### src/rtl/uart_pkg.sv
// Constants and types shared by the UART receive and transmit paths.
// Holds word/byte widths, the receiver FSM encoding and default link timing.
package uart_pkg;

  localparam int NB_BYTE        = 8;
  localparam int BYTES_PER_WORD = 4;
  localparam int NB_DATA        = NB_BYTE * BYTES_PER_WORD;

  localparam int CLK_FREQ_HZ    = 25_000_000;
  localparam int BAUD_RATE      = 9600;

  // About five byte times at the default baud rate and clock.
  localparam int DEFAULT_TIMEOUT_CYCLES = 130208;
  localparam int DEFAULT_NB_TIMEOUT     = 18;

  typedef enum logic {
    ST_IDLE    = 1'b0,
    ST_COLLECT = 1'b1
  } rx_state_e;

endpackage

### src/rtl/rx_timeout_counter.sv
// Inter-byte watchdog: counts clocks while running and flags the clock on which
// TIMEOUT_CYCLES idle clocks have elapsed since the last restart.
module rx_timeout_counter #(
  parameter int TIMEOUT_CYCLES = uart_pkg::DEFAULT_TIMEOUT_CYCLES,
  parameter int NB_TIMEOUT     = uart_pkg::DEFAULT_NB_TIMEOUT
) (
  input  logic i_clock,
  input  logic i_reset,
  input  logic i_restart,
  input  logic i_run,
  output logic o_expired
);

  localparam logic [NB_TIMEOUT-1:0] LAST_COUNT = NB_TIMEOUT'(TIMEOUT_CYCLES - 1);

  logic [NB_TIMEOUT-1:0] cnt_q;
  logic [NB_TIMEOUT-1:0] cnt_d;

  // A restart in the expiry cycle suppresses the expiry: the new byte wins.
  assign o_expired = i_run && !i_restart && (cnt_q == LAST_COUNT);

  always_comb begin
    cnt_d = cnt_q + NB_TIMEOUT'(1);
    if (i_restart || !i_run || o_expired) begin
      cnt_d = '0;
    end
  end

  always_ff @(posedge i_clock or negedge i_reset) begin
    if (!i_reset) begin
      cnt_q <= '0;
    end else begin
      cnt_q <= cnt_d;
    end
  end

endmodule

### src/rtl/word_receiver.sv
// Packs four received UART bytes into one word and offers it on a valid/ready port.
// Partial words are dropped after an inter-byte timeout; lost complete words set overrun.
module word_receiver #(
  parameter int NB_DATA        = uart_pkg::NB_DATA,
  parameter int NB_BYTE        = uart_pkg::NB_BYTE,
  parameter int TIMEOUT_CYCLES = uart_pkg::DEFAULT_TIMEOUT_CYCLES,
  parameter int NB_TIMEOUT     = uart_pkg::DEFAULT_NB_TIMEOUT
) (
  input  logic               i_clock,
  input  logic               i_reset,
  input  logic [NB_BYTE-1:0] i_rx_data,
  input  logic               i_rx_done,
  input  logic               i_clear,
  input  logic               i_ready,
  output logic [NB_DATA-1:0] o_word,
  output logic               o_valid,
  output logic [1:0]         o_byte_count,
  output logic               o_timeout,
  output logic               o_overrun,
  output logic               o_dbg_state
);

  import uart_pkg::*;

  localparam logic [1:0] LAST_BYTE = 2'(BYTES_PER_WORD - 1);

  rx_state_e             state_q, state_d;
  logic [1:0]            byte_cnt_q, byte_cnt_d;
  logic [NB_DATA-1:0]    shift_q, shift_d;
  logic [NB_DATA-1:0]    word_q, word_d;
  logic                  valid_q, valid_d;
  logic                  timeout_q, timeout_d;
  logic                  overrun_q, overrun_d;
  logic                  expired;
  logic [NB_DATA-1:0]    shifted;

  rx_timeout_counter #(
    .TIMEOUT_CYCLES (TIMEOUT_CYCLES),
    .NB_TIMEOUT     (NB_TIMEOUT)
  ) u_timeout (
    .i_clock   (i_clock),
    .i_reset   (i_reset),
    .i_restart (i_rx_done),
    .i_run     (state_q == ST_COLLECT),
    .o_expired (expired)
  );

  // Newest byte enters at the top, so after four bytes the first sits in [7:0].
  assign shifted = {i_rx_data, shift_q[NB_DATA-1:NB_BYTE]};

  // Handshake: o_word is transferred in any cycle with o_valid=1 and i_ready=1;
  // o_valid then drops on the next edge unless a new word completes in that same cycle.
  // While o_valid=1 and i_ready=0, o_word is held and a newly completed word is lost.
  always_comb begin
    state_d    = state_q;
    byte_cnt_d = byte_cnt_q;
    shift_d    = shift_q;
    word_d     = word_q;
    valid_d    = valid_q;
    overrun_d  = overrun_q;
    timeout_d  = 1'b0;
    if (i_clear) begin
      state_d    = ST_IDLE;
      byte_cnt_d = '0;
      shift_d    = '0;
      valid_d    = 1'b0;
      overrun_d  = 1'b0;
    end else begin
      if (valid_q && i_ready) begin
        valid_d = 1'b0;
      end
      if (i_rx_done) begin
        shift_d = shifted;
        if (byte_cnt_q == LAST_BYTE) begin
          state_d    = ST_IDLE;
          byte_cnt_d = '0;
          if (!valid_q || i_ready) begin
            word_d  = shifted;
            valid_d = 1'b1;
          end else begin
            overrun_d = 1'b1;
          end
        end else begin
          state_d    = ST_COLLECT;
          byte_cnt_d = byte_cnt_q + 2'd1;
        end
      end else if (expired) begin
        state_d    = ST_IDLE;
        byte_cnt_d = '0;
        shift_d    = '0;
        timeout_d  = 1'b1;
      end
    end
  end

  always_ff @(posedge i_clock or negedge i_reset) begin
    if (!i_reset) begin
      state_q    <= ST_IDLE;
      byte_cnt_q <= '0;
      shift_q    <= '0;
      word_q     <= '0;
      valid_q    <= 1'b0;
      timeout_q  <= 1'b0;
      overrun_q  <= 1'b0;
    end else begin
      state_q    <= state_d;
      byte_cnt_q <= byte_cnt_d;
      shift_q    <= shift_d;
      word_q     <= word_d;
      valid_q    <= valid_d;
      timeout_q  <= timeout_d;
      overrun_q  <= overrun_d;
    end
  end

  assign o_word       = word_q;
  assign o_valid      = valid_q;
  assign o_byte_count = byte_cnt_q;
  assign o_timeout    = timeout_q;
  assign o_overrun    = overrun_q;
  assign o_dbg_state  = logic'(state_q);

endmodule

### config.mk
export PLATFORM = asap7
export DESIGN_NAME = word_receiver
export DESIGN_NICKNAME = d
export VERILOG_FILES = /design/src/rtl/uart_pkg.sv /design/src/rtl/rx_timeout_counter.sv /design/src/rtl/word_receiver.sv
export SDC_FILE = /design/constraint.sdc
export NUM_CORES = 1
export LEC_CHECK = 0
export BUFFER_PORTS_ARGS = -buffer_cell BUFx2_ASAP7_75t_R
export CAP_MARGIN = 20
export CORE_ASPECT_RATIO = 0.5
export CORE_MARGIN = 1.5
export CORE_UTILIZATION = 50
export CORNER = TC
export DETAILED_ROUTE_END_ITERATION = 8
export PLACE_DENSITY = 0.83
export SLEW_MARGIN = 10
export SYNTH_ARGS = -nofsm -noshare
export SYNTH_HDL_FRONTEND = slang
export SYNTH_SLANG_ARGS = --single-unit
### constraint.sdc
# times in ps, capacitances in fF
create_clock -name i_clock -period 700 [get_ports i_clock]
set_clock_uncertainty 10 [all_clocks]
set_input_delay 140 -clock i_clock [delete_from_list [all_inputs] [get_ports i_clock]]
set_output_delay 140 -clock i_clock [all_outputs]
set_load 5 [all_outputs]
==> summary.md, run 1 <==
| Metric | Value |
|---|---|
| Status | finished clean |
| Max-cap violations | 0 |
| CTS tree | done |
| Iter 0 DRT Violations | between 150 and 200 |
| Crit. End Element | primary output |
| CTS Buffer Depth | 2 |
| Slowest cell on crit path | DFFASRHQNx1 |
| Startpoint types | register |
| Max-slew headroom | 0.210 |
| Netlist cell types | 29 |
| Sequential area share after synthesis | 0.579 |
| Worst path max stage delay | 73 ps |
| WL M3 | 470 um |
| Tot GR Track Use | 0.0635 |
| Critical path class | register to primary output |
| Reg-to-Reg End | u_timeout.cnt_q[13] |
| Min cycle time layout | approximately 350 ps |
| Port buffer count | 50 |
| Power density cells | ~4900 nW/um^2 |
| Final Cycle Share | 0.497 |
| Reg-to-reg critical path startpoint | u_timeout.cnt_q[1] |
| Die height | ~10 um |
| Hold/Removal Path Class | register to register |
| Clk slew on worst S/H paths | roughly 23 ps |
| CP cell instances | INVx1 > BUFx2 |
| Most common cell in the netlist | DFFASRHQNx1 |
| Detailed placement HPWL | around 650 um |
| Nets | ~470 |
| Critical path's top delay family | flip-flops |
| Cts repair resizes | 0 |
| Top cells by area, synth | DFFASRHQNx1, AND2x2, INVx1 |
| Core Region | between 100 and 150 sq um |
| M4 wire len | a little over 80 um |
| Initial Utilization | 0.518 |
| Row cnt | 26 |
| CTS Buf Count | 9 |
| Drt drc | 0 |
| Post-Synthesis Cells | 325 |
| Routed Antenna Nets | 0 |
| Filler cells | between 500 and 600 |
| GPL Wtd Cong | about 0.53 |
| Crit path from | o_byte_count[0] |
| Synth cell count leaders | DFFASRHQNx1, INVx1, AND2x2 |
| Share of post-route cells with drive strength above 1 | 0.270 |
| Flops & latches, synth | 80 |
| CTS hold repair buffers | 0 |
| Fin. Hold Viols | 0 |
| Final wirelength | about 900 um |
| Yosys warns | 1 |
| Via count | about 3.4k |
| Mean Syn Cell Area | around 0.16 sq um |
| Num ports | 51 |
| Die ar. | around 180 sq um |
| Cell accounting for the most synthesized area | DFFASRHQNx1 |
| Unrepaired setup endpoints after global routing | false |
| Worst R2R Setup Slack | approximately 370 ps |
| Worst R2R Path Depth | 4 |
| Clk sink count | 80 |
| WP depth | 2 |
| VDD IR max | 1.21 mV |
| H-tree levels | 3 |
| Placed cell count | between 400 and 500 |
| Worst-margin pin slew | around 250 ps |
| Post-route setup TNS | 0 ps |
| Top-area cell type share of the netlist area | 0.579 |
| Average wire per standard cell | 1.78 um |
| Post-Syn Area | ~52 sq um |
| P_leak | around 40 nW |
| Predominant post-synthesis flop cell | DFFASRHQNx1 |
| Worst-path fanout max | 4 |
| Detailed-route vias per instance | between 6 and 7 |
| Die W | 17.5 um |
| Crit path to | o_byte_count[0] |
| Final setup fails | 0 |
| Number of setup buffers added after CTS | 0 |
| Area growth, synth to finish | 18.1% |
| CP bufs+invs | 2 |
| WP data arrival | approximately 200 ps |
| Ant diodes | 0 |
| Clk root buf | BUFx4 |
| Clk Latency, worst-skew pair | ~63 ps |
| Final non-filler cell total | ~510 |
| Vias in the first global route | 3002 |
| WP data required | between 500 and 600 ps |
| Largest net degree at the start of global routing | 59 |
| Top achievable clock speed | about 2.9 GHz |
| FFs w/ async S/R, synth | 1.00 |
| Slew Limit Fails | 0 |
| First-pass GRT wire length | ~1.4 mm |
| Pre-antenna DRT Iters | 2 |
| Wl on M2 | roughly 320 um |
| Total grt overflow | 0 |
==> worst reg2reg max path, stage delays in order, from the launching register on <==
cell and delay, ps:
DFFASRHQNx1 76, OR5x1 89, OR2x2 42, OA31x2 46, OA211x2 59
==> stage by stage <==
stage          hold WS (ps)  instance area, sq um   util  power, W  worst slack, ps
2_1_floorplan          45.6                  55.9      -  0.000190              353
3_3_place_gp           46.5                  60.0  0.593  0.000213              309
3_5_place_dp           46.8                  60.0  0.593  0.000214              305
4_1_cts                42.2                  61.9  0.612  0.000305              351
5_1_grt                42.4                  61.9  0.612  0.000313              343
6_report               42.8                  61.9  0.612  0.000304              352
==> per-layer routing <==
layer / vias to the layer above / share of wire / global-route usage
M3: 224 / 0.52 / 0.129
M6: 0 / 0 / 0
M2: 1878 / 0.35 / 0.137
M5: 0 / 0.035 / 0.0168
M4: 49 / 0.091 / 0.0261
M7: - / 0 / 0
M1: 1249 / - / -
==> flip-flops by register name, summed over array words and instances (netlist names) <==
| signal | cells |
|---|---|
| o_word | 32 |
| o_dbg_state | 1 |
| shift_q | 24 |
| o_overrun | 1 |
| o_valid | 1 |
| o_byte_count | 2 |
| u_timeout.cnt_q | 18 |
| o_timeout | 1 |
==> cell families after synthesis <==
logic type	count (synthesis)	synth area share
AO/OA/AOI/OAI	74	0.173
XOR/XNOR	5	0.0156
buffers and inverters	70	0.0690
flip-flops	80	0.579
other	1	0.000834
AND/OR/NAND/NOR	95	0.163
==> where the power goes <==
group          total (W)  switching, W  internal (W)
combinational  0.0000846     0.0000511     0.0000334
sequential      0.000125    0.00000948      0.000116
clock          0.0000937     0.0000439     0.0000498
total           0.000304      0.000104      0.000199
==> worst min path at each step <==
stage	from	to	slack, ps	depth (start not counted)
2_1_floorplan	shift_q[24]	shift_q[16]	46	1
3_3_place_gp	shift_q[31]	shift_q[23]	46	1
3_5_place_dp	shift_q[26]	shift_q[18]	47	1
4_1_cts	shift_q[31]	shift_q[23]	42	1
5_1_grt	shift_q[31]	shift_q[23]	42	1
6_report	shift_q[31]	shift_q[23]	43	1
==> final cells by class <==
class	instances	area, sq um	share of cell area
Timing Repair Buffer	52	3.82	0.0617
Sequential cell	80	30.3	0.490
Tap cell	52	1.52	0.0245
Tie cell	80	3.50	0.0565
Clock inverter	1	0.0729	0.00118
Clock buffer	14	1.85	0.0299
Multi-Input combinational cell	174	18.4	0.298
Inverter	55	2.41	0.0389
==> layout by cell type, fill, tap and decap left out, types with 5 or more instances in the layout <==
cell / n
OR3x1: 11
OAI21x1: 7
BUFx2: 50
NOR2x1: 7
NAND2x1: 16
AOI21x1: 16
OA21x2: 9
TIEHIx1: 80
INVx1: 55
OR4x1: 8
OAI22x1: 16
DFFASRHQNx1: 80
BUFx4: 9
OR2x2: 5
AO21x1: 9
AO32x1: 10
AND3x1: 11
AND2x2: 31
Power figures use the tool's default switching activity.
==> inputs of run 2 (changes only) <==
Settings changed: PLACE_DENSITY 0.83 to 0.86.
Clock period 700 ps to 280 ps, I/O delays scaled along.
==> run 2 against run 1 <==
- utilization grew 2.5 points
- combinational power grew to 2.6 times the previous value
- power increased by 140%
- non-clock buffer count grew 30
- wire length rose by 4.3%
- die area unchanged
- worst setup slack got worse by 350 ps
- cell area rose by 4.1%
- final cell count grew 6.1%
- first-iteration DRC count fell by 37%
- clock-buffer cell count down 3
- register-to-register slack got worse by 370 ps
- critical endpoint is now o_word[0]
- largest cell class unchanged
- highest routed layer unchanged
==> summary.md, run 2 (same netlist as run 1, synthesis figures left out) <==
| Metric | Value |
|---|---|
| Status | finished clean |
| Critical path's top delay family | simple AND/OR/NAND/NOR gates |
| Worst-margin pin slew | 101 ps (-152 ps) |
| Clk slew on worst S/H paths | 27 ps (+4 ps) |
| Row cnt | 26 (unchanged) |
| Clk sink count | 80 (unchanged) |
| Crit path to | o_word[0] |
| Area growth, synth to finish | 22.9% |
| Worst-path fanout max | 40 (+36) |
| WP data required | 315 ps (-235 ps) |
| Average wire per standard cell | 1.75 um (-1.7%) |
| P_leak | 44.7 nW (+11%) |
| Drt drc | 0 (unchanged) |
| Iter 0 DRT Violations | 100 (-37%) |
| Final Cycle Share | 0.976 |
| Reg-to-Reg End | o_word[0] |
| H-tree levels | 3 (unchanged) |
| Reg-to-reg critical path startpoint | o_valid |
| Worst path max stage delay | 68 ps (-6 ps) |
| Slew Limit Fails | 0 (unchanged) |
| VDD IR max | 3.36 mV (+180%) |
| Max-slew headroom | 0.685 (+0.475) |
| Initial Utilization | 0.518 (unchanged) |
| Port buffer count | 50 (unchanged) |
| Worst R2R Path Depth | 5 (+1) |
| GPL Wtd Cong | 0.509 (-4.6%) |
| Worst R2R Setup Slack | 7 ps (-366 ps) |
| Pre-antenna DRT Iters | 4 (+2) |
| Final non-filler cell total | 539 (+6.1%) |
| Num ports | 51 (unchanged) |
| Clk root buf | BUFx4 |
| Top achievable clock speed | ~3.7 GHz |
| Detailed-route vias per instance | 6.52 (-2.6%) |
| First-pass GRT wire length | 1.54 mm (+6.3%) |
| Routed Antenna Nets | 0 (unchanged) |
| WP data arrival | 309 ps (+110 ps) |
| Via count | 3512 (+3.3%) |
| WP depth | 5 (+3) |
| Share of post-route cells with drive strength above 1 | 0.316 (+0.0465) |
| Crit path from | o_valid |
| Final wirelength | 942 um (+4.3%) |
| Detailed placement HPWL | 700 um (+7.5%) |
| Crit. End Element | register |
| CTS Buffer Depth | 2 (unchanged) |
| Hold/Removal Path Class | primary input to async pin |
| Largest net degree at the start of global routing | 41 (-31%) |
| Clk Latency, worst-skew pair | 67 ps (+4 ps) |
| Die height | 10.2 um (unchanged) |
| Total power | 0.000742 W (+140%) |
| Total grt overflow | 0 (unchanged) |
| Fin. Hold Viols | 0 (unchanged) |
| Slowest cell on crit path | DFFASRHQNx1 |
| Vias in the first global route | 3166 (+5.5%) |
| Min cycle time layout | 273 ps |
| Cts repair resizes | 0 (unchanged) |
| CP bufs+invs | 1 (-1) |
| Startpoint types | register |
| Final setup fails | 0 (unchanged) |
| Max-cap violations | 0 (unchanged) |
| Placed cell count | 512 (+3.9%) |
| CTS Buf Count | 9 (unchanged) |
| Nets | 495 (+6.5%) |
| Die ar. | 179 sq um (unchanged) |
| Commonest non-fill, non-tap cells in the layout | DFFASRHQNx1, TIEHIx1, BUFx2 |
| Ant diodes | 0 (unchanged) |
| Unrepaired setup endpoints after global routing | false |
| Power density cells | 11500 nW/um^2 (+130%) |
| Max FFs per register | 32 (unchanged) |
| CTS tree | done |
| CP cell instances | NOR2x1 > OR5x1 > BUFx6f > AND2x2 > AOI21x1 |
| Core Region | 101 sq um (unchanged) |
| Die W | 17.5 um (unchanged) |
| Post-route setup TNS | 0 ps (unchanged) |
| Tot GR Track Use | 0.0674 (+0.00396) |
| Critical path class | register to register |
==> run 2: what timing repair did <==
action | in CTS | in global routing
setup buffers | 0 | 1
hold buffers | 7 | 3
hold endpoints to repair | 27 | 4
setup endpoints to repair | 0 | 12
==> run 2: power breakdown <==
| group | leakage, nW | switching, W | total [W] | internal [W] |
|---|---|---|---|---|
| Combinational | 29.8 | 0.000130 | 0.000218 | 0.0000879 |
| Clock | 2.04 | 0.000124 | 0.000210 | 0.0000864 |
| Sequential | 12.9 | 0.0000239 | 0.000313 | 0.000289 |
| Total | 44.7 | 0.000278 | 0.000742 | 0.000464 |
==> run 2: worst min-delay path by stage <==
| stage | startpoint | endpoint | slack, ps | depth (start not counted) |
|---|---|---|---|---|
| 2_1_floorplan | i_reset | o_byte_count[0] | 25 | 0 |
| 3_3_place_gp | shift_q[31] | shift_q[23] | 46 | 1 |
| 5_1_grt | i_reset | shift_q[20] | 4 | 2 |
| 6_report | i_reset | shift_q[20] | 6 | 2 |
| 4_1_cts | i_rx_data[6] | o_word[30] | 0.3 | 2 |
| 3_5_place_dp | shift_q[26] | shift_q[18] | 47 | 1 |
==> run 2: metal layers <==
layer / vias to the layer above / wire (um) / global-route usage
M1: 1309 / - / -
M2: 1944 / 338 / 0.147
M3: 207 / 486 / 0.138
M4: 52 / 86 / 0.0259
M5: 0 / 31 / 0.0177
M6: 0 / 0 / 0
M7: - / 0 / 0
==> run 2: worst reg2reg max path: stages (launching register included) <==
cell and delay (ps):
DFFASRHQNx1 68, NOR2x1 22, OR5x1 52, BUFx6f 29, AND2x2 60, AOI21x1 13
==> run 2: area by class of cell <==
cell class | count | area [sq um]
fill | 478 | 36.8
sequential | 80 | 30.3
multi-input combinational | 174 | 18.4
timing repair buffer | 82 | 6.59
tie | 80 | 3.50
inverter | 55 | 2.41
tap | 52 | 1.52
clock buffer | 11 | 1.20
clock inverter | 5 | 0.481
==> run 2: metrics by stage <==
| stage | util | hold slack, ps | cell area [sq um] | setup slack, ps |
|---|---|---|---|---|
| floorplan | - | 24.8 | 55.9 | 0.454 |
| global placement | 0.612 | 46.3 | 62.0 | 10.8 |
| detailed placement | 0.612 | 47.3 | 62.0 | 6.27 |
| CTS | 0.634 | 0.254 | 64.1 | 1.78 |
| global route | 0.637 | 3.77 | 64.4 | 2.24 |
| finish | 0.637 | 5.69 | 64.4 | 6.64 |
==> inputs of run 3 (changes only) <==
Settings changed: PLACE_DENSITY 0.86 to 0.85, SYNTH_HIERARCHICAL set to 1, SYNTH_MINIMUM_KEEP_SIZE set to 0.
==> run 3 against run 2 <==
- the flow now finishes with violations (negative setup slack)
- synthesized area up 4.0%
- clock power increased by 7%
- sequential share of layout area is 2.8 points lower
- sequential power rose by 1%
- worst setup slack got worse by 17 ps
- utilization up 2.5 points
- critical endpoint is now shift_q[14]
==> summary.md, run 3 <==
| Metric | Value |
|---|---|
| Status | finished with violations |
| Failing checks | negative setup slack |
| Core Region | 103 sq um (+2.2%) |
| Critical path class | register to register |
| Drt drc | 0 (unchanged) |
| Crit path from | u_timeout/cnt_q[2] |
| WP data arrival | 337 ps (+29 ps) |
| Filler cells | 475 (-0.63%) |
| Unrepaired setup endpoints after global routing | true |
| Initial Utilization | 0.527 (+0.00891) |
| Pre-CTS WS | -3.57 ps (-9.85 ps) |
| Vias in the first global route | 3532 (+12%) |
| Yosys warns | 33 (+32) |
| Die W | 17.8 um (+1.6%) |
| Synth cell count leaders | DFFASRHQNx1, INVx1, AND5x1 |
| Largest net degree at the start of global routing | 37 (-9.8%) |
| Final setup fails | 37 (+37) |
| Mean Syn Cell Area | 0.170 sq um (+5.6%) |
| Port buffer count | 50 (unchanged) |
| Max-slew headroom | 0.736 (+0.0509) |
| Top achievable clock speed | 3.44 GHz (-6.0%) |
| Top-area cell type share of the netlist area | 0.556 (-0.0223) |
| Max-cap violations | 0 (unchanged) |
| Clk slew on worst S/H paths | 25 ps (-2 ps) |
| H-tree levels | 3 (unchanged) |
| Post-Syn Area | 54.5 sq um (+4.0%) |
| Power density cells | 10700 nW/um^2 (-7.2%) |
| Ant diodes | 0 (unchanged) |
| CTS tree | done |
| Reg-to-reg critical path startpoint | u_timeout/cnt_q[2] |
| Flops & latches, synth | 80 (unchanged) |
| First-pass GRT wire length | 1.69 mm (+9.6%) |
| CTS Buf Count | 9 (unchanged) |
| Clk root buf | BUFx4 |
| Final Cycle Share | 1.04 (+0.0624) |
| Num ports | 51 (unchanged) |
| Netlist cell types | 33 (+14%) |
| FFs w/ async S/R, synth | 1.00 (unchanged) |
| Worst-margin pin slew | 84.5 ps (-16.3 ps) |
| Fin. Hold Viols | 0 (unchanged) |
| Max FFs per register | 32 (unchanged) |
| GPL Wtd Cong | 0.563 (+11%) |
| Final wirelength | 1.05 mm (+12%) |
| Die ar. | 184 sq um (+3.1%) |
| VDD IR max | 3.44 mV (+2.4%) |
| Nets | 510 (+3.0%) |
| Reg area | 30.3 sq um (unchanged) |
| Startpoint types | register |
| Slew Limit Fails | 0 (unchanged) |
| Predominant post-synthesis flop cell | DFFASRHQNx1 |
| Worst-path fanout max | 7 (-83%) |
| WL M3 | 563 um (+16%) |
| Average wire per standard cell | 1.90 um (+8.9%) |
| Clk Latency, worst-skew pair | 64 ps (-3 ps) |
| Detailed placement HPWL | 731 um (+4.5%) |
| Crit. End Element | register |
| Cell accounting for the most synthesized area | DFFASRHQNx1 |
| Worst R2R Setup Slack | -11 ps (-17 ps) |
| M4 wire len | 104 um (+21%) |
| Min cycle time layout | 291 ps (+17.5 ps) |
| Wl on M2 | 344 um (+1.8%) |
| Max Used Layer | M5 |
| Most common cell in the netlist | DFFASRHQNx1 |
| Commonest non-fill, non-tap cells in the layout | DFFASRHQNx1, TIEHIx1, BUFx2 |
| Detailed-route vias per instance | 6.93 (+6.3%) |
| Post-Synthesis Cells | 320 (-1.5%) |
| Die height | 10.4 um (+1.4%) |
| Top cells by area, synth | DFFASRHQNx1, AND5x1, AOI21x1 |
| Iter 0 DRT Violations | 76 (-24%) |
| Worst setup margin | -10.8 ps (-17.5 ps) |
| P_leak | 51.5 nW (+15%) |
| Hold/Removal Path Class | primary input to register |
| Hold Crit Start | i_rx_data[5] |
| Total power | 0.000731 W (-1.4%) |
| Tot GR Track Use | 0.0696 (+0.00215) |
| CTS Buffer Depth | 2 (unchanged) |
| WP data required | 327 ps (+11 ps) |
| Area of the multi-input gates | 19.8 sq um (+7.4%) |
| Area growth, synth to finish | 25.6% |
| Sequential area share after synthesis | 0.556 (-0.0223) |
| Pre-antenna DRT Iters | 4 (unchanged) |
| Share of post-route cells with drive strength above 1 | 0.343 (+0.0264) |
| Clk sink count | 80 (unchanged) |
| Routed Antenna Nets | 0 (unchanged) |
| Via count | 3838 (+9.3%) |
| Row cnt | 26 (unchanged) |
| Total grt overflow | 0 (unchanged) |
run 3: changes by cell type after synthesis, moves of 3 or more:
| cell | delta |
|---|---|
| AND5x1 | +32 |
| AND2x2 | -28 |
| INVx1 | -14 |
| AO32x1 | -10 |
| NAND2x1 | -10 |
| AO21x2 | +9 |
| AOI21x1 | +8 |
| OA21x2 | -8 |
| BUFx6f | +7 |
| NOR2x1 | +5 |
| OR3x1 | -5 |
| AND2x4 | +4 |
| AND3x1 | -3 |
run 3: stage by stage:
stage	setup TNS (ps)	area (sq um)	std cells	util	hold slack, ps
floorplan	-75.0	58.1	398	-	24.8
global placement	-1.49	63.7	509	0.616	46.5
detailed placement	-52.4	63.7	509	0.616	45.9
CTS	-7.72	67.0	540	0.648	0.256
global route	-397	68.5	554	0.661	0.669
finish	-212	68.5	554	0.661	4.74
run 3: path summary, 6_finish.rpt:
kind                       cells past startpoint                 end
setup / recovery                               7         shift_q[14]
hold / removal                                 2         shift_q[29]
setup reg to reg                               7         shift_q[14]
hold reg to reg                                1         shift_q[10]
max in group asynchronous                      4           o_word[2]
min in group asynchronous                      3  u_timeout/cnt_q[6]
run 3: where the power goes:
group | total [W] | leakage, nW | switching (W) | internal (W)
combinational | 0.000189 | 36.3 | 0.000122 | 0.0000667
sequential | 0.000317 | 12.9 | 0.0000289 | 0.000288
clock | 0.000225 | 2.30 | 0.000117 | 0.000108
run 3: cell families after synthesis:
logic type | Yosys count | synth area share
compound gates | 75 | 0.166
xor+xnor | 4 | 0.0118
buf+inv | 66 | 0.0842
flops | 80 | 0.556
other cells | 2 | 0.00160
simple gates | 93 | 0.180
run 3: critical path, cell delays in order (launching register included):
cell         delay (ps)
DFFASRHQNx1          74
OR4x1                48
OR3x1                39
NOR3x1               17
OR3x1                27
BUFx6f               27
BUFx4f               25
OAI22x1              12
run 3: per-layer routing:
| layer | vias to the layer above | GRT usage |
|---|---|---|
| M1 | 1407 | - |
| M3 | 272 | 0.150 |
| M4 | 53 | 0.0251 |
| M5 | 0 | 0.0241 |
| M7 | - | 0 |
| M2 | 2106 | 0.139 |
| M6 | 0 | 0 |
run 3: cell type report:
class                   count  area share
clock inverters             3     0.00383
multi-input cells         172       0.289
flip-flops and latches     80       0.443
clock buffers              13      0.0230
tie cells                  80      0.0511
inverters                  42      0.0273
well taps                  52      0.0222
repair buffers            112       0.140
run 3: what timing repair did:
item                                    4_1_cts  5_1_grt
gates cloned                                  1        0
gates resized for setup                       4        5
setup buffers                                11        8
pin swaps                                     8       20
endpoints found under the setup margin       27       43
hold endpoints to repair                     16       10
hold buffers                                  3        6
